<file path="src/rtl/memory_arbiter_pkg.sv">
// Shared types and constants for the memory arbiter: the FSM state enum,
// default bus widths and the width of a client index.
package memory_arbiter_pkg;

    localparam int ADDR_W_DEF  = 17;
    localparam int DATA_W_DEF  = 8;
    localparam int MAX_CLIENTS = 4;
    localparam int IDX_W       = $clog2(MAX_CLIENTS);

    typedef enum logic [2:0] {
        ST_IDLE,
        ST_WRITE,
        ST_READ1,
        ST_READ2,
        ST_ACK
    } arb_state_t;

endpackage

</file>
<file path="src/rtl/memory_arbiter_picker.sv">
// Combinational winner select over the request vector.
// MEMARB_ROUND_ROBIN_EN: search starts at i_pointer; otherwise lowest index wins.
module memory_arbiter_picker
    import memory_arbiter_pkg::*;
#(
    parameter int CLIENTS = 2
) (
    input  logic [CLIENTS-1:0] i_request,
    input  logic [IDX_W-1:0]   i_pointer,
    output logic               o_valid,
    output logic [IDX_W-1:0]   o_winner
);

`ifdef MEMARB_ROUND_ROBIN_EN
    // Scan offsets from the far end so the smallest offset from the pointer is written last.
    always_comb begin
        // NOTE: every output gets a default first so no path through the block infers a latch.
        o_valid  = 1'b0;
        o_winner = '0;
        for (int k = CLIENTS - 1; k >= 0; k--) begin
            for (int i = 0; i < CLIENTS; i++) begin
                if (((int'(i_pointer) + k) % CLIENTS) == i && i_request[i]) begin
                    o_valid  = 1'b1;
                    o_winner = IDX_W'(i);
                end
            end
        end
    end
`else
    logic w_unused_pointer;
    assign w_unused_pointer = ^i_pointer;

    always_comb begin
        // NOTE: every output gets a default first so no path through the block infers a latch.
        o_valid  = 1'b0;
        o_winner = '0;
        for (int i = CLIENTS - 1; i >= 0; i--) begin
            if (i_request[i]) begin
                o_valid  = 1'b1;
                o_winner = IDX_W'(i);
            end
        end
    end
`endif

endmodule

</file>
<file path="src/rtl/memory_arbiter.sv">
// Shares the memory manager's CPU port between CLIENTS requesters, one access at a time.
// MEMARB_ROUND_ROBIN_EN selects round-robin arbitration; default is fixed priority.
module memory_arbiter
    import memory_arbiter_pkg::*;
#(
    parameter int CLIENTS = 2,
    parameter int ADDR_W  = ADDR_W_DEF,
    parameter int DATA_W  = DATA_W_DEF
) (
    input  logic                           clock,
    input  logic                           resetN,
    input  logic [CLIENTS-1:0]             clientRequest,
    input  logic [CLIENTS-1:0]             clientWrite,
    input  logic [CLIENTS-1:0][ADDR_W-1:0] clientAddress,
    input  logic [CLIENTS-1:0][DATA_W-1:0] clientWriteData,
    output logic [CLIENTS-1:0]             clientAck,
    output logic [DATA_W-1:0]              clientReadData,
    output logic                           memoryWriteRequest,
    output logic [ADDR_W-1:0]              memoryWriteAddress,
    output logic [DATA_W-1:0]              memoryWriteData,
    input  logic                           memoryWriteComplete,
    output logic [ADDR_W-1:0]              memoryReadAddress,
    input  logic [DATA_W-1:0]              memoryReadData,
    input  logic                           slotDone
);

    arb_state_t         r_state;
    logic [IDX_W-1:0]   r_winner;
    logic [CLIENTS-1:0] r_ack;
    logic [DATA_W-1:0]  r_read_data;
    logic               r_wr_req;
    logic [ADDR_W-1:0]  r_wr_addr;
    logic [DATA_W-1:0]  r_wr_data;
    logic [ADDR_W-1:0]  r_rd_addr;

    logic               w_valid;
    logic [IDX_W-1:0]   w_winner;
    logic [IDX_W-1:0]   w_pointer;
    logic               w_sel_write;
    logic [ADDR_W-1:0]  w_sel_addr;
    logic [DATA_W-1:0]  w_sel_data;
    logic [CLIENTS-1:0] w_ack_onehot;

    memory_arbiter_picker #(.CLIENTS(CLIENTS)) u_picker (
        .i_request (clientRequest),
        .i_pointer (w_pointer),
        .o_valid   (w_valid),
        .o_winner  (w_winner)
    );

    always_comb begin
        w_sel_write  = 1'b0;
        w_sel_addr   = '0;
        w_sel_data   = '0;
        w_ack_onehot = '0;
        for (int i = 0; i < CLIENTS; i++) begin
            if (IDX_W'(i) == w_winner) begin
                w_sel_write = clientWrite[i];
                w_sel_addr  = clientAddress[i];
                w_sel_data  = clientWriteData[i];
            end
            w_ack_onehot[i] = (IDX_W'(i) == r_winner);
        end
    end

    // The ack is loaded on the way into ST_ACK so the pulse is high exactly during ACK.
    always_ff @(posedge clock or negedge resetN) begin
        if (!resetN) begin
            r_state     <= ST_IDLE;
            r_winner    <= '0;
            r_ack       <= '0;
            r_read_data <= '0;
            r_wr_req    <= 1'b0;
            r_wr_addr   <= '0;
            r_wr_data   <= '0;
            r_rd_addr   <= '0;
        end else begin
            // NOTE: non-blocking assignments only, so every register samples pre-edge values.
            r_ack <= '0;
            case (r_state)
                ST_IDLE: begin
                    if (w_valid) begin
                        r_winner <= w_winner;
                        if (w_sel_write) begin
                            r_wr_addr <= w_sel_addr;
                            r_wr_data <= w_sel_data;
                            r_wr_req  <= 1'b1;
                            r_state   <= ST_WRITE;
                        end else begin
                            r_rd_addr <= w_sel_addr;
                            r_state   <= ST_READ1;
                        end
                    end
                end
                ST_WRITE: begin
                    if (memoryWriteComplete) begin
                        r_wr_req <= 1'b0;
                        r_ack    <= w_ack_onehot;
                        r_state  <= ST_ACK;
                    end
                end
                // First slot may have latched the previous address; its data is discarded.
                ST_READ1: begin
                    if (slotDone) begin
                        r_state <= ST_READ2;
                    end
                end
                ST_READ2: begin
                    if (slotDone) begin
                        r_read_data <= memoryReadData;
                        r_ack       <= w_ack_onehot;
                        r_state     <= ST_ACK;
                    end
                end
                ST_ACK:  r_state <= ST_IDLE;
                default: r_state <= ST_IDLE;
            endcase
        end
    end

`ifdef MEMARB_ROUND_ROBIN_EN
    logic [IDX_W-1:0] r_pointer;

    always_ff @(posedge clock or negedge resetN) begin
        if (!resetN) begin
            r_pointer <= '0;
        end else if (r_state == ST_ACK) begin
            r_pointer <= (r_winner == IDX_W'(CLIENTS - 1)) ? '0 : r_winner + IDX_W'(1);
        end
    end

    assign w_pointer = r_pointer;
`else
    assign w_pointer = '0;
`endif

    assign clientAck          = r_ack;
    assign clientReadData     = r_read_data;
    assign memoryWriteRequest = r_wr_req;
    assign memoryWriteAddress = r_wr_addr;
    assign memoryWriteData    = r_wr_data;
    assign memoryReadAddress  = r_rd_addr;

endmodule

</file>
<file path="config.mk">
export PLATFORM = asap7
export DESIGN_NAME = memory_arbiter
export DESIGN_NICKNAME = d
export VERILOG_FILES = /design/src/rtl/memory_arbiter_pkg.sv /design/src/rtl/memory_arbiter_picker.sv /design/src/rtl/memory_arbiter.sv
export SDC_FILE = /design/constraint.sdc
export NUM_CORES = 1
export LEC_CHECK = 0
export ABC_AREA = 0
export BUFFER_PORTS_ARGS = -buffer_cell BUFx4_ASAP7_75t_R
export CAP_MARGIN = 10
export CORE_MARGIN = 1.2
export CORE_UTILIZATION = 44
export CORNER = BC
export CTS_CLUSTER_SIZE = 20
export DETAILED_ROUTE_END_ITERATION = 7
export PLACE_DENSITY = 0.75
export SLEW_MARGIN = 25
export SYNTH_ARGS = -nofsm -noshare
export SYNTH_HDL_FRONTEND = slang
export SYNTH_SLANG_ARGS = --single-unit
export TNS_END_PERCENT = 30
</file>
<file path="constraint.sdc">
# times in ps, capacitances in fF
create_clock -name clock -period 280 [get_ports clock]
set_input_delay 14 -clock clock [delete_from_list [all_inputs] [get_ports clock]]
set_output_delay 14 -clock clock [all_outputs]
set_load 5 [all_outputs]
</file>
<file path="asap7_excerpts/config.mk">
# Excerpt of asap7/config.mk
# The design's config.mk overrides what is set with ?=.
export DONT_USE_CELLS          = *x1p*_ASAP7* *xp*_ASAP7*
export DONT_USE_CELLS          += SDF* ICG*
export IO_PLACER_H             ?= M4
export IO_PLACER_V             ?= M5
export MIN_ROUTING_LAYER       ?= M2
export MIN_CLK_ROUTING_LAYER   ?= M4
export MAX_ROUTING_LAYER       ?= M7
</file>
<file path="asap7_excerpts/tech.lef">
# Excerpt of asap7/lef/asap7_tech_1x_201209.lef
LAYER M1
  TYPE ROUTING ;
  DIRECTION VERTICAL ;
  PITCH 0.036 ;
  WIDTH 0.018 ;
END M1
LAYER M2
  TYPE ROUTING ;
  DIRECTION HORIZONTAL ;
  WIDTH 0.018 ;
  PITCH 0.045 0.036 ;
END M2
LAYER M3
  TYPE ROUTING ;
  DIRECTION VERTICAL ;
  PITCH 0.036 ;
  WIDTH 0.018 ;
END M3
LAYER M4
  TYPE ROUTING ;
  DIRECTION HORIZONTAL ;
  PITCH 0.048 ;
  WIDTH 0.024 ;
END M4
LAYER M5
  TYPE ROUTING ;
  DIRECTION VERTICAL ;
  PITCH 0.048 ;
  WIDTH 0.024 ;
END M5
LAYER M6
  TYPE ROUTING ;
  DIRECTION HORIZONTAL ;
  PITCH 0.064 ;
  WIDTH 0.032 ;
END M6
LAYER M7
  TYPE ROUTING ;
  DIRECTION VERTICAL ;
  PITCH 0.064 ;
  WIDTH 0.032 ;
  TYPE ROUTING ;
  DIRECTION VERTICAL ;
END M7
# Excerpt of asap7/lef/asap7sc7p5t_28_R_1x_220121a.lef
SITE asap7sc7p5t
  CLASS CORE ;
  SIZE 0.054 BY 0.270 ;
END asap7sc7p5t
</file>
<file path="asap7_excerpts/setRC.tcl">
# Excerpt of asap7/setRC.tcl
# Resistance in kohm and capacitance in fF, per um of wire. Final timing uses extracted values instead.
set_layer_rc -layer M2 -resistance 4.62311E-02 -capacitance 1.84542E-01
set_layer_rc -layer M3 -resistance 3.63251E-02 -capacitance 1.53955E-01
set_layer_rc -layer M4 -resistance 2.03083E-02 -capacitance 1.89434E-01
set_layer_rc -layer M5 -resistance 1.93005E-02 -capacitance 1.71593E-01
set_layer_rc -layer M6 -resistance 1.18619E-02 -capacitance 1.76146E-01
set_layer_rc -layer M7 -resistance 1.25311E-02 -capacitance 1.47030E-01
set_wire_rc -signal -resistance 3.23151E-02 -capacitance 1.73323E-01
set_wire_rc -clock -resistance 5.13971E-02 -capacitance 1.44549E-01
</file>
<file path="asap7_excerpts/cells.lib">
/* Parts of the Liberty data used for synthesis and timing (excerpt, values as in the source).
   Cells: for some kinds of gate, the type with the most instances after synthesis of the first run.
   Some cells of the worst setup path after synthesis of the first run are included. Some of that
   path's arcs have their delay table, in full. Units and nominal conditions, the same in each file,
   are given once. Everything else is left out. */
/* asap7/lib/NLDM/asap7sc7p5t_INVBUF_RVT_FF_nldm_220122.lib.gz */
library (asap7sc7p5t_INVBUF_RVT_FF_nldm_211120) {
  delay_model : table_lookup;
  capacitive_load_unit (1,ff);
  leakage_power_unit : "1pW";
  time_unit : "1ps";
  voltage_unit : "1V";
  input_threshold_pct_fall : 50;
  input_threshold_pct_rise : 50;
  nom_temperature : 0;
  nom_voltage : 0.77;
  output_threshold_pct_fall : 50;
  output_threshold_pct_rise : 50;
  slew_lower_threshold_pct_fall : 10;
  slew_lower_threshold_pct_rise : 10;
  slew_upper_threshold_pct_fall : 90;
  slew_upper_threshold_pct_rise : 90;
  operating_conditions (PVT_0P77V_0C) {
    process : 1;
    temperature : 0;
    voltage : 0.77;
  }
  lu_table_template (delay_template_7x7_x1) {
    variable_1 : input_net_transition;
    variable_2 : total_output_net_capacitance;
  }
  cell (BUFx6f_ASAP7_75t_R) {
    area : 0.1458;
    pin (Y) {
      direction : output;
      function : "A";
      max_capacitance : 184.32;
      timing () {
        related_pin : "A";
        timing_sense : positive_unate;
        timing_type : combinational;
        cell_fall (delay_template_7x7_x1) {
          index_1 ("5, 10, 20, 40, 80, 160, 320");
          index_2 ("2.88, 5.76, 11.52, 23.04, 46.08, 92.16, 184.32");
          values ( \
            "11.6621, 13.293, 16.0337, 20.8956, 30.1405, 48.369, 84.7359", \
            "13.3651, 14.9841, 17.745, 22.5971, 31.841, 50.0699, 86.4332", \
            "16.4406, 18.0847, 20.795, 25.6444, 34.9128, 53.1437, 89.5148", \
            "20.8547, 22.59, 25.426, 30.38, 39.6808, 57.9089, 94.2168", \
            "27.0463, 28.9333, 31.9833, 37.1106, 46.4456, 64.7215, 101.006", \
            "35.7222, 37.8226, 41.1084, 46.4533, 55.8543, 74.0139, 110.301", \
            "48.2373, 50.5824, 54.2681, 60.1279, 69.7688, 87.9994, 124.265" \
          );
        }
      }
    }
    pin (A) {
      direction : input;
      capacitance : 1.33316;
    }
  }
  cell (INVx1_ASAP7_75t_R) {
    area : 0.04374;
    leakage_power () {
      value : 32.6162;
    }
    pin (Y) {
      direction : output;
      function : "!A";
      max_capacitance : 46.08;
    }
    pin (A) {
      direction : input;
      capacitance : 0.683716;
    }
  }
}
/* asap7/lib/NLDM/asap7sc7p5t_OA_RVT_FF_nldm_211120.lib.gz */
library (asap7sc7p5t_OA_RVT_FF_nldm_211120) {
  cell (OA21x2_ASAP7_75t_R) {
    area : 0.10206;
    leakage_power () {
      value : 118.393;
    }
    pin (Y) {
      direction : output;
      function : "(A1 * B) + (A2 * B)";
      max_capacitance : 92.16;
    }
    pin (A1) {
      direction : input;
      capacitance : 0.618357;
    }
    pin (A2) {
      direction : input;
      capacitance : 0.64849;
    }
    pin (B) {
      direction : input;
      capacitance : 0.636321;
    }
  }
}
/* asap7/lib/NLDM/asap7sc7p5t_SIMPLE_RVT_FF_nldm_211120.lib.gz */
library (asap7sc7p5t_SIMPLE_RVT_FF_nldm_250407) {
  lu_table_template (delay_template_7x7) {
    variable_1 : input_net_transition;
    variable_2 : total_output_net_capacitance;
  }
  cell (AND3x1_ASAP7_75t_R) {
    area : 0.08748;
    cell_leakage_power : 64.4823;
    leakage_power () {
      value : 64.4823;
    }
    pin (Y) {
      direction : output;
      function : "(A * B * C)";
      max_capacitance : 46.08;
    }
    pin (A) {
      direction : input;
      capacitance : 0.653322;
    }
    pin (B) {
      direction : input;
      capacitance : 0.612447;
    }
    pin (C) {
      direction : input;
      capacitance : 0.645417;
    }
  }
  cell (OR4x1_ASAP7_75t_R) {
    area : 0.10206;
    pin (Y) {
      direction : output;
      function : "(A) + (B) + (C) + (D)";
      max_capacitance : 46.08;
      timing () {
        related_pin : "C";
        timing_sense : positive_unate;
        timing_type : combinational;
        cell_fall (delay_template_7x7) {
          index_1 ("5, 10, 20, 40, 80, 160, 320");
          index_2 ("0.72, 1.44, 2.88, 5.76, 11.52, 23.04, 46.08");
          values ( \
            "25.011, 27.8934, 32.5978, 40.5182, 54.6336, 81.568, 134.871", \
            "25.9044, 28.7735, 33.4832, 41.4054, 55.5268, 82.4623, 135.765", \
            "27.6714, 30.5369, 35.2469, 43.1719, 57.2928, 84.2386, 137.544", \
            "30.6466, 33.6204, 38.3894, 46.3987, 60.5524, 87.5018, 140.802", \
            "35.292, 38.3431, 43.2666, 51.441, 65.8672, 92.9728, 146.29", \
            "43.4682, 46.7068, 51.8352, 60.2463, 74.8031, 102.075, 155.58", \
            "58.0273, 61.5575, 67.1063, 75.9418, 90.8791, 118.162, 171.656" \
          );
        }
      }
    }
    pin (A) {
      direction : input;
      capacitance : 0.65693;
    }
    pin (B) {
      direction : input;
      capacitance : 0.613645;
    }
    pin (C) {
      direction : input;
      capacitance : 0.612334;
    }
    pin (D) {
      direction : input;
      capacitance : 0.630443;
    }
  }
}
/* asap7/lib/NLDM/asap7sc7p5t_SEQ_RVT_FF_nldm_220123.lib */
library (asap7sc7p5t_SEQ_RVT_FF_nldm_220123) {
  lu_table_template (delay_template_7x7) {
    variable_1 : input_net_transition;
    variable_2 : total_output_net_capacitance;
  }
  cell (DFFASRHQNx1_ASAP7_75t_R) {
    area : 0.37908;
    leakage_power () {
      value : 190.671;
    }
    pin (QN) {
      direction : output;
      function : "IQN";
      max_capacitance : 46.08;
      timing () {
        related_pin : "CLK";
        timing_sense : non_unate;
        timing_type : rising_edge;
        cell_rise (delay_template_7x7) {
          index_1 ("5, 10, 20, 40, 80, 160, 320");
          index_2 ("0.72, 1.44, 2.88, 5.76, 11.52, 23.04, 46.08");
          values ( \
            "36.9439, 40.4758, 46.3054, 55.9834, 72.4464, 103.23, 163.707", \
            "38.459, 42.001, 47.8334, 57.5094, 74.0094, 104.727, 165.441", \
            "41.1668, 44.7092, 50.5411, 60.2201, 76.7139, 107.432, 168.159", \
            "45.1073, 48.6359, 54.4694, 64.1477, 80.6348, 111.372, 172.001", \
            "50.24, 53.786, 59.6159, 69.2883, 85.7843, 116.456, 177.253", \
            "56.9003, 60.432, 66.263, 75.9417, 92.3965, 123.158, 183.723", \
            "64.9872, 68.507, 74.3301, 83.9773, 100.474, 131.281, 191.669" \
          );
        }
      }
    }
    pin (CLK) {
      direction : input;
      capacitance : 0.503152;
    }
    pin (D) {
      direction : input;
      capacitance : 0.623429;
    }
    pin (RESETN) {
      direction : input;
      capacitance : 0.802909;
    }
    pin (SETN) {
      direction : input;
      capacitance : 1.16446;
    }
    ff (IQN,IQNN) {
      clear : "!SETN";
      clocked_on : "CLK";
      next_state : "!D";
      preset : "!RESETN";
    }
  }
}
</file>
-- Word level (Yosys, flattened, before mapping)
Index checks and enable logic that the tools add are counted.
- bitwise operators: 1
- mux-type cells: 23
- reduce and logical (&&, ||, !) cells: 10
- equality and inequality tests: 10
- operator list (cell ; number):
    $mux W17 ; 2
    $mux W8 ; 2
    $mux W3 ; 4
    $pmux W3 S4 ; 1
    $mux W1 ; 9
    $ne A2 B2 Y1 const B ; 4
    $reduce_and A4 Y1 ; 2
    $eq A3 B2 Y1 const B ; 2
    $mux W2 ; 3
    $reduce_and A3 Y1 ; 2
    $eq A1 B2 Y1 const A ; 2
    $logic_not A2 Y1 ; 2
    $pmux W2 S2 ; 1
    $reduce_and A2 Y1 ; 2
    $eq A3 B1 Y1 const B ; 1
    $logic_not A3 Y1 ; 1
    $ne A2 B1 Y1 const B ; 1
    $pmux W1 S2 ; 1
    $reduce_bool A2 Y1 ; 1
    $not A1 Y1 ; 1
- input bits: 66
- register bits: 58
- word-level logic and storage cells: 52
- output and inout bits: 53

-- Longest topological paths before layout
Gate-level depths: netlist of the first run.
- depth in word-level cells: 8
- depth in mapped cells: 8
- mapped depth without buffers: 5

-- By module
From an unflattened synthesis of the first run, not the netlist that was laid out.
- cell total of the unflattened synthesis: 331
- area total of the unflattened synthesis: 44.761 um^2
- modules (own cells, without submodules) (module ; area each (um^2) ; times used ; sequential area each (um^2) ; cells an instance):
    memory_arbiter ; 44.352 ; 1 ; 21.987 ; 326
    memory_arbiter_picker ; 0.408 ; 1 ; 0.000 ; 5

-- Worst setup path after synthesis of the first run
Ideal clock, no wire load.
- path type: reg2reg
- from: register r_state[0]
- to: register r_rd_addr[13], in the netlist memoryReadAddress[13]
- buffers on the path: 3
- path slack: 93.1 ps
- required time: 265.3 ps
- stages on the path, launching flop included: 9
- library setup time: 14.7 ps
- arrival: 172.3 ps
- cell sequence: DFFASRHQNx1 > BUFx6f > INVx5 > OR4x1 > OR3x1 > BUFx6f > BUFx6f > NAND2x1 > OA21x2
- longest elaborated chain between the ends: 2
- RTL lines (item ; line ; text):
    start: declaration ; memory_arbiter.sv:27 ; arb_state_t r_state;
    start signal: assignment ; memory_arbiter.sv:69 ; r_state <= ST_IDLE;
    start signal: assignment ; memory_arbiter.sv:88 ; r_state <= ST_WRITE;
    start signal: assignment ; memory_arbiter.sv:91 ; r_state <= ST_READ1;
    $logic_not A3 Y1 ; memory_arbiter.sv:80 ; case (r_state)
    $reduce_and A3 Y1 (no line) ; -- ;
    end signal: assignment ; memory_arbiter.sv:90 ; r_rd_addr <= w_sel_addr;
    end: declaration ; memory_arbiter.sv:34 ; logic [ADDR_W-1:0] r_rd_addr;
No other way between the ends.
A chain may end at the register's enable or synchronous reset.

-- Final worst setup path of the first run
- from: register r_state[0]
- to: register r_wr_data[6], in the netlist memoryWriteData[6]
- longest elaborated chain between the ends: 2
- RTL lines (item ; line ; text):
    $logic_not A3 Y1 ; memory_arbiter.sv:80 ;
    $reduce_and A3 Y1 (no line) ; -- ;
    end signal: assignment ; memory_arbiter.sv:86 ; r_wr_data <= w_sel_data;
    end: declaration ; memory_arbiter.sv:33 ; logic [DATA_W-1:0] r_wr_data;
No other way between the ends.

-- Cells and area after synthesis of the first run, for the excerpt's cell types
- cells by type (library cell ; number ; area of all instances (um^2)):
    INVx1 ; 60 ; 2.624
    DFFASRHQNx1 ; 57 ; 21.608
    OA21x2 ; 52 ; 5.307
    AND3x1 ; 29 ; 2.537
    BUFx6f ; 8 ; 1.166
    OR4x1 ; 1 ; 0.102
    other types (18) ; 112 ; 10.031
    total ; 319 ; 43.376

-- Slew, load and delay along the worst setup path after synthesis of the first run
Ideal clock, no wire load.
- path type: reg2reg
- clock arrival at the launching flip-flop: 0.0 ps
- arc by arc (library cell ; arc ; edge in and out ; input transition (ps) ; load (fF) ; cell delay (ps) ; output arrival (ps)):
    DFFASRHQNx1 ; CLK to QN ; rise to rise ; 0.0 ; 1.33 ; 38.4 ; 38.4
    BUFx6f ; A to Y ; rise to rise ; 17.7 ; 9.28 ; 18.2 ; 56.6
    INVx5 ; A to Y ; rise to fall ; 12.9 ; 2.40 ; 5.3 ; 62.0
    OR4x1 ; C to Y ; fall to fall ; 6.0 ; 1.91 ; 29.6 ; 91.6
    OR3x1 ; C to Y ; fall to fall ; 16.0 ; 1.33 ; 23.8 ; 115.4
    BUFx6f ; A to Y ; fall to fall ; 11.6 ; 8.94 ; 17.0 ; 132.4
    BUFx6f ; A to Y ; fall to fall ; 11.1 ; 7.60 ; 16.2 ; 148.6
    NAND2x1 ; B to Y ; fall to rise ; 9.9 ; 0.64 ; 7.5 ; 156.1
    OA21x2 ; B to Y ; rise to rise ; 12.5 ; 0.62 ; 16.1 ; 172.3
- arrival: 172.3 ps
- required time: 265.3 ps
- path slack: 93.1 ps

==> results of run 1 <==
==> path summary, 6_finish.rpt <==
path,startpoint,to,cells past startpoint
max,r_state[0],memoryWriteData[6],5
min,clientAddress[13],memoryReadAddress[13],3
max reg2reg,r_state[0],memoryWriteData[6],5
min reg2reg,r_winner[0],clientAck[0],1
max in group asynchronous,resetN,clientReadData[3],4
min in group asynchronous,resetN,memoryReadAddress[3],3
==> report_power, final <==
group | internal (mW) | switching [mW] | total [mW]
sequential | 0.533 | 0.0859 | 0.619
combinational | 0.513 | 0.509 | 1.02
clock | 0.128 | 0.111 | 0.240
==> per-stage QoR <==
step	cell area, um2	hold WS, ps	setup slack, ps	util, %	power (mW)
after floorplan	45.8	-2.90	93.1	-	1.35
after global placement	58.1	35.7	51.3	60.5	1.64
after detailed placement	58.1	35.9	48.5	60.5	1.65
after CTS	61.2	0.212	43.3	63.7	1.89
final	61.8	2.95	41.7	64.3	1.88
after global routing	61.8	0.101	31.5	64.3	1.94
==> kinds of logic (layout without fill, tap and decap cells) <==
group                  after synthesis  after routing  share of synthesized area [%]
and+or+nand+nor                     94             94                           19.3
AOI/OAI and AO/OA                   85             85                           19.2
buffers and inverters               82            228                           11.7
DFF                                 57             57                           49.8
other                                1             57                          0.101
==> layer usage <==
| metal | GRT usage (%) | up-vias | share of wire (%) |
|---|---|---|---|
| M1 | - | 1344 | - |
| M2 | 20.0 | 1825 | 40 |
| M3 | 15.1 | 241 | 43 |
| M4 | 3.69 | 62 | 12 |
| M5 | 3.02 | 2 | 4.9 |
| M6 | 0 | 0 | 0 |
| M7 | 0 | - | 0 |
==> state kept, by name, indices dropped and copies added (netlist names) <==
signal and cells:
clientAck 2, clientReadData 8, memoryReadAddress 17, memoryWriteAddress 17, memoryWriteData 8, memoryWriteRequest 1
r_state 3, r_winner 1
==> tightest hold or removal path, cell delays in order <==
cell	delay, ps
BUFx4	16
AO21x1	15
OA21x2	16
==> what timing repair did <==
item / in CTS / in global routing
setup buffers: 0 / 0
hold buffers: 20 / 8
hold endpoints to repair: 66 / 8
==> placed cells by master, fill, tap and decap left out, drive strengths merged <==
cell type and count:
AO21 29, AO32 1, OA21 52, NAND2 27, OR3 2, TIEHI 57
OAI21 2, AND3 29, BUF 164, OR4 4, AND4 1, OR2 25
OA211 1, AND2 4, NOR2 2, INV 64, DFFASRHQN 57
==> final cells by class <==
class	count	area (um2)
clock inverter	1	0.0729
timing repair buffer	150	14.4
inverter	63	2.86
tap	72	2.10
sequential	57	21.6
multi-input combinational	179	16.7
fill	530	34.3
clock buffer	14	1.55
tie	57	2.49
==> flow_summary.ini, run 1 <==
[status]
status = completed

[routing]
via_per_inst = 5.86
wl_m4_um = 126
wire_per_inst_um = 1.73
drt_iter0_markers = 62
drc = 0
drt_wl_total_um = 1030
wl_m2_um = 411
detail-route-antenna-nets = 0
wl_m3_um = 437
dr.pass1.iters = 2
vias = 3474

[setup_path]
slowest_stage = DFFASRHQNx1
cp_num_buf_inv = 2
crit_path_start_kind = flip-flop
worstPathMaxFanout = 25
path_cells = INVx5 > OR4x1 > AO21x1 > INVx3 > OA21x2
critPathRequiredTime_ps = 310
critPathMaxStageDelay_ps = 74
r2r_slack_ps = 42
end_kind = flip-flop
arrival_ps = 269
cp_top_family = flip-flops
crit_type = flip-flop to flip-flop

[yosys]
synthArstFlopShare_pct = 100
yosysSeqAreaShare_pct = 49.8
synthTopCellsByCount = INVx1 (60), DFFASRHQNx1 (57), OA21x2 (52)
syn_inst = 319
synth_flop_cell = DFFASRHQNx1
yosys_warnings = 1
synth.avg_cell_area_um2 = 0.136
post-synth-top-count-cell = INVx1
synth_area_leaders = DFFASRHQNx1 (50%), OA21x2 (12%), INVx1 (6.1%)
ys_ff_latch = 57
synth_top_area_cell = DFFASRHQNx1
synth_top_area_share_pct = 49.8
syn_area_um2 = 43.4
ys_types = 24

[sta]
relSlewSlack_pct = 57.3
drv_slew = 0
setup-violations-final = 0
final.setup.tns_ps = 0
hold_violations = 0
fin_worst_skew_ps = 3.74
fmax_ghz = 4.20
layout_min_cycle_time_ps = 238
worstMarginPinSlew_ps = 137
rsz0062_at_grt = no
fin_crit_sh_pct = 85.1

[clock_tree]
clockRootBuffer = BUFx2
clk_path_buf_depth = 2
cts_tree = done
clkTransAtPathRegs_ps = 22
htree_levels = 3
cts.repair.resized = 0
clkSinkCount = 57
insertion_delay_ps = 44
cts_buffers = 9

[floorplan]
io-pin-count = 119
core_um2 = 96.1
initial_core_util_pct = 45.2
core.rowCount = 36
dieArea_um2 = 152
die_h_um = 12.3
die_w_um = 12.3

[global_routing]
grt_max_degree = 50
grt_pass1_vias = 3390
grt_pass1_wl_um = 1630
grt.total_usage_pct = 8.41
grt-ovfl-total = 0

[min_path]
hold_class = input pin to flip-flop

[cells_and_area]
finalNonFillerCells = 593
layout-drive-gt1-share_pct = 48.8
final_nets = 583
area_growth_pct = 42.4
diodes = 0

[pwr]
power_leakage_nw = 34.0
cellPowerDensity_nw_per_um2 = 30500
ir_drop_mv = 8.85

[placed_design]
numPortBuffers = 118
place_congestion = 0.539
placed_cells = 550
dpl.hpwl_um = 746

[run]
drv_cap = 0
(Power assumes the default switching activity.)
==> run 2, diff against run 1 <==
CAP_MARGIN = default   (was 10)
CORE_UTILIZATION = 45   (was 44)
PLACE_DENSITY = 0.76   (was 0.75)
==> run 2 against run 1 <==
  * Die area decreased by 1.8%
  * Core utilization is 1.6 points higher
  * Via count decreased by 0.43%
  * Register-to-register slack improved by 8 ps
  * Fmax up 3.5%
==> flow_summary.ini, run 2 (synthesized netlist as in run 1, its figures left out) <==
[sta]
fin_worst_skew_ps = 3.39
fmax_ghz = 4.34
final.setup.tns_ps = 0
relSlewSlack_pct = 56.6
setup-violations-final = 0
layout_min_cycle_time_ps = 230
drv_slew = 0
hold_violations = 0
worstMarginPinSlew_ps = 139
rsz0062_at_grt = no
fin_crit_sh_pct = 82.2

[placed_design]
numPortBuffers = 118
place_congestion = 0.554
dpl.hpwl_um = 726

[cells_and_area]
diodes = 0
layout-drive-gt1-share_pct = 48.1
final_common_cell = BUFx4
regArea_um2 = 21.6
multi_input_area_um2 = 16.7
most-common-layout-cells = BUFx4 (118), INVx1 (60), DFFASRHQNx1 (57), TIEHIx1 (57), OA21x2 (52)
final_nets = 575
fillers = 501
final_util_pct = 65.9
area_growth_pct = 40.3

[global_routing]
grt-ovfl-total = 0
grt.total_usage_pct = 8.30
grt_max_degree = 52
grt_pass1_vias = 3328
grt_pass1_wl_um = 1610

[routing]
drc = 0
drt_iter0_markers = 105
drt_wl_total_um = 1010
via_per_inst = 5.92
vias = 3459
dr.pass1.iters = 4
wire_per_inst_um = 1.73
detail-route-antenna-nets = 0

[pwr]
ir_drop_mv = 7.91
power_leakage_nw = 33.2
cellPowerDensity_nw_per_um2 = 30300

[floorplan]
core.rowCount = 35
dieArea_um2 = 149
die_h_um = 12.2
io-pin-count = 119
core_um2 = 92.4
die_w_um = 12.2
initial_core_util_pct = 47.0

[clock_tree]
insertion_delay_ps = 44
cts_buffers = 9
clk_path_buf_depth = 2
cts_tree = done
cts.repair.resized = 0
clkSinkCount = 57
clockRootBuffer = BUFx2
htree_levels = 3
clkTransAtPathRegs_ps = 22

[min_path]
hold_class = input pin to flip-flop

[setup_path]
crit_path_start_kind = flip-flop
slowest_stage = DFFASRHQNx1
cp_num_buf_inv = 2
path_cells = INVx5 > OR4x1 > OR3x1 > BUFx3 > NAND2x1 > OA21x2
arrival_ps = 261
critPathMaxStageDelay_ps = 72
worstPathMaxFanout = 34
crit_type = flip-flop to flip-flop
critPathRequiredTime_ps = 311
cp_top_family = simple AND/OR/NAND/NOR gates
end_kind = flip-flop

[run]
drv_cap = 0

[status]
status = completed
[run 2: cell count changes in the layout (fill, tap and decap cells not counted)]
cell,delta
BUFx12,-1
BUFx2,-6
BUFx3,-1
BUFx8,-2
INVx3,+1
INVx4,+2
[run 2: path summary, 6_finish.rpt]
kind / start / to / slack [ps] / cells after the start
worst max-delay path: r_state[0] / memoryReadAddress[0] / 50 / 6
worst min-delay path: slotDone / r_state[2] / 2 / 3
worst max register to register: r_state[0] / memoryReadAddress[0] / 50 / 6
worst min register to register: r_winner[0] / clientAck[0] / 47 / 1
max in group asynchronous: resetN / memoryWriteAddress[8] / 230 / 4
min in group asynchronous: resetN / memoryReadAddress[11] / 4 / 3
[run 2: area by class of cell]
type / count / share of cell area (%)
tap: 70 / 3.35
timing repair buffer: 142 / 22.7
inverter: 63 / 4.70
sequential: 57 / 35.5
tie: 57 / 4.10
clock inverter: 4 / 0.527
clock buffer: 12 / 1.70
multi-input combinational: 179 / 27.4
[run 2: stage by stage]
stage	cell area (um2)	total power, mW	setup slack, ps	cells	hold WS [ps]
after floorplan	45.8	1.35	93.1	375	-2.90
after global routing	60.9	1.90	47.3	584	0.423
after detailed placement	58.0	1.64	60.0	547	35.0
after global placement	58.0	1.64	63.5	547	35.3
final	60.9	1.84	49.8	584	1.82
after CTS	60.8	1.85	56.1	583	1.11
[run 2: report_power, final]
part,internal [mW],switching [mW]
clock,0.0836,0.120
combinational,0.510,0.509
sequential,0.533,0.0879
[run 2: timing repair]
action / CTS / global route
hold endpoints to repair: 66 / 1
hold buffers: 20 / 1
setup buffers: 0 / 0
setup endpoints to repair: 0 / 0
[run 2: worst register-to-register path: stages (launching register included)]
cell and delay [ps]:
DFFASRHQNx1 72, INVx5 10, OR4x1 33, OR3x1 23
BUFx3 33, NAND2x1 29, OA21x2 17
[run 2: metal layers]
layer,up-vias,global-route usage [%],wire length [um]
M1,1329,-,-
M2,1820,20.1,388
M3,249,14.8,435
M4,61,2.90,131
M5,0,3.18,56
M6,0,0,0
M7,-,0,0
==> run 3, diff against run 2 <==
clock period = 235 ps   (was 280 ps; I/O delays follow)
==> run 3 against run 2 <==
  * Hold slack gained 0.34 ps
  * Fmax up 14%
  * Power grew 22%
  * Largest power group unchanged
==> flow_summary.ini, run 3 (synthesized netlist as in run 1, its figures left out) <==
[sta]
relSlewSlack_pct = 68.1
rsz0062_at_grt = no
setup_slack_ps = 33.0
worstMarginPinSlew_ps = 102
drv_slew = 0
setup-violations-final = 0
layout_min_cycle_time_ps = 202
hold_violations = 0
fmax_ghz = 4.95
fin_crit_sh_pct = 85.9
final.setup.tns_ps = 0
fin_worst_skew_ps = 3.56

[cells_and_area]
layout-drive-gt1-share_pct = 49.4
diodes = 0
area_growth_pct = 43.5
most-common-layout-cells = BUFx4 (118), INVx1 (60), DFFASRHQNx1 (57), TIEHIx1 (57), OA21x2 (52)
fillers = 493
final_nets = 589
final_common_cell = BUFx4
regArea_um2 = 21.6
multi_input_area_um2 = 16.7

[floorplan]
die_h_um = 12.2
io-pin-count = 119
core.rowCount = 35
initial_core_util_pct = 47.0
core_um2 = 92.4
die_w_um = 12.2
dieArea_um2 = 149

[routing]
drt_iter0_markers = 73
via_per_inst = 5.84
drc = 0
wire_per_inst_um = 1.74
detail-route-antenna-nets = 0
vias = 3492
drt_wl_total_um = 1040
dr.pass1.iters = 4

[clock_tree]
insertion_delay_ps = 45
clk_path_buf_depth = 2
cts_tree = done
cts.repair.resized = 0
htree_levels = 3
clkTransAtPathRegs_ps = 22
clkSinkCount = 57
cts_buffers = 9
clockRootBuffer = BUFx2

[pwr]
power.switching_uw = 858
cellPowerDensity_nw_per_um2 = 36100
ir_drop_mv = 8.74
seq_power_share_pct = 32.5
clkPwrFrac_pct = 12.5
power_leakage_nw = 34.4
finalPower_mw = 2.25
p_int_mw = 1.39
p_comb_share_pct = 54.9
switching_share_pct = 38.2

[setup_path]
end_kind = flip-flop
r2r_slack_ps = 33
critPathRequiredTime_ps = 266
slowest_stage = DFFASRHQNx1
cp_top_family = simple AND/OR/NAND/NOR gates
timing.rr.start = r_state[1]
path_cells = INVx1 > OR4x1 > OR3x1 > BUFx6f > NAND2x1 > OA21x2
crit_path_start_kind = flip-flop
reg2reg_to = memoryReadAddress[9]
critPathMaxStageDelay_ps = 55
cp_num_buf_inv = 2
worstPathMaxFanout = 34
arrival_ps = 233
ff2ff_path_depth = 6
crit_type = flip-flop to flip-flop

[global_routing]
grt_max_degree = 35
grt_pass1_vias = 3390
grt_pass1_wl_um = 1650
grt-ovfl-total = 0
grt.total_usage_pct = 8.54

[placed_design]
numPortBuffers = 118
dpl.hpwl_um = 747
post-place-ws_ps = 41.0
place_congestion = 0.559

[min_path]
holdPathStages = 3
min_to = memoryReadAddress[0]
hold_class = input pin to flip-flop
hp-start = clientAddress[0]

[status]
status = completed

[run]
drv_cap = 0
[run 3: cell types whose count changed in the layout (fill, tap and decap cells not counted)]
| cell | change |
|---|---|
| BUFx8 | +1 |
| BUFx6f | +1 |
| BUFx3 | +2 |
| INVx3 | -1 |
| BUFx2 | +10 |
| BUFx12 | +1 |
[run 3: power groups by stage]
stage	clock [mW]	sequential, mW	combinational, mW
2_1_floorplan	0	0.730	0.877
3_3_place_gp	0	0.743	1.22
3_5_place_dp	0	0.744	1.23
4_1_cts	0.283	0.732	1.24
5_1_grt	0.294	0.741	1.28
6_report	0.282	0.731	1.24
[run 3: area by class of cell]
cell class	instances	share of cell area, %
Multi-Input combinational cell	179	26.8
Inverter	63	4.59
Sequential cell	57	34.7
Timing Repair Buffer	156	24.0
Tap cell	70	3.28
Clock inverter	3	0.398
Tie cell	57	4.01
Clock buffer	13	2.20
[run 3: worst max path at each step]
stage	from	end	slack [ps]	cells past startpoint
detailed placement	r_state[1]	memoryReadAddress[11]	41	6
global route	r_state[1]	memoryReadAddress[6]	27	6
CTS	r_state[1]	memoryReadAddress[11]	36	6
global placement	clientRequest[1]	memoryReadAddress[4]	45	7
finish	r_state[1]	memoryReadAddress[9]	33	6
floorplan	r_state[0]	memoryReadAddress[13]	48	8
[run 3: layer usage]
metal / track usage [%] / routed length [um]
M2: 19.4 / 389
M3: 15.8 / 466
M4: 3.49 / 126
M5: 3.59 / 58
M6: 0 / 0
M7: 0 / 0
[run 3: through the flow]
step	cell area [um2]	hold WS, ps	util, %	std cells
final	62.2	2.16	67.4	598
after global routing	62.2	0.195	67.4	598
after CTS	61.6	0.0408	66.7	589
after detailed placement	58.3	33.6	63.1	550
after global placement	58.3	33.5	63.1	550
after floorplan	45.8	-5.15	-	375
[run 3: worst reg2reg max path, delay by kind of cell, from the launching register on]
family                 cells  stage delay (ps)
and+or+nand+nor            3               77
AOI/OAI and AO/OA          1               17
DFF                        1               55
buffers and inverters      2               40
[run 3: repair_timing]
action | CTS | global route
setup buffers | 0 | 0
hold buffers | 23 | 9
endpoints found under the hold margin | 68 | 9
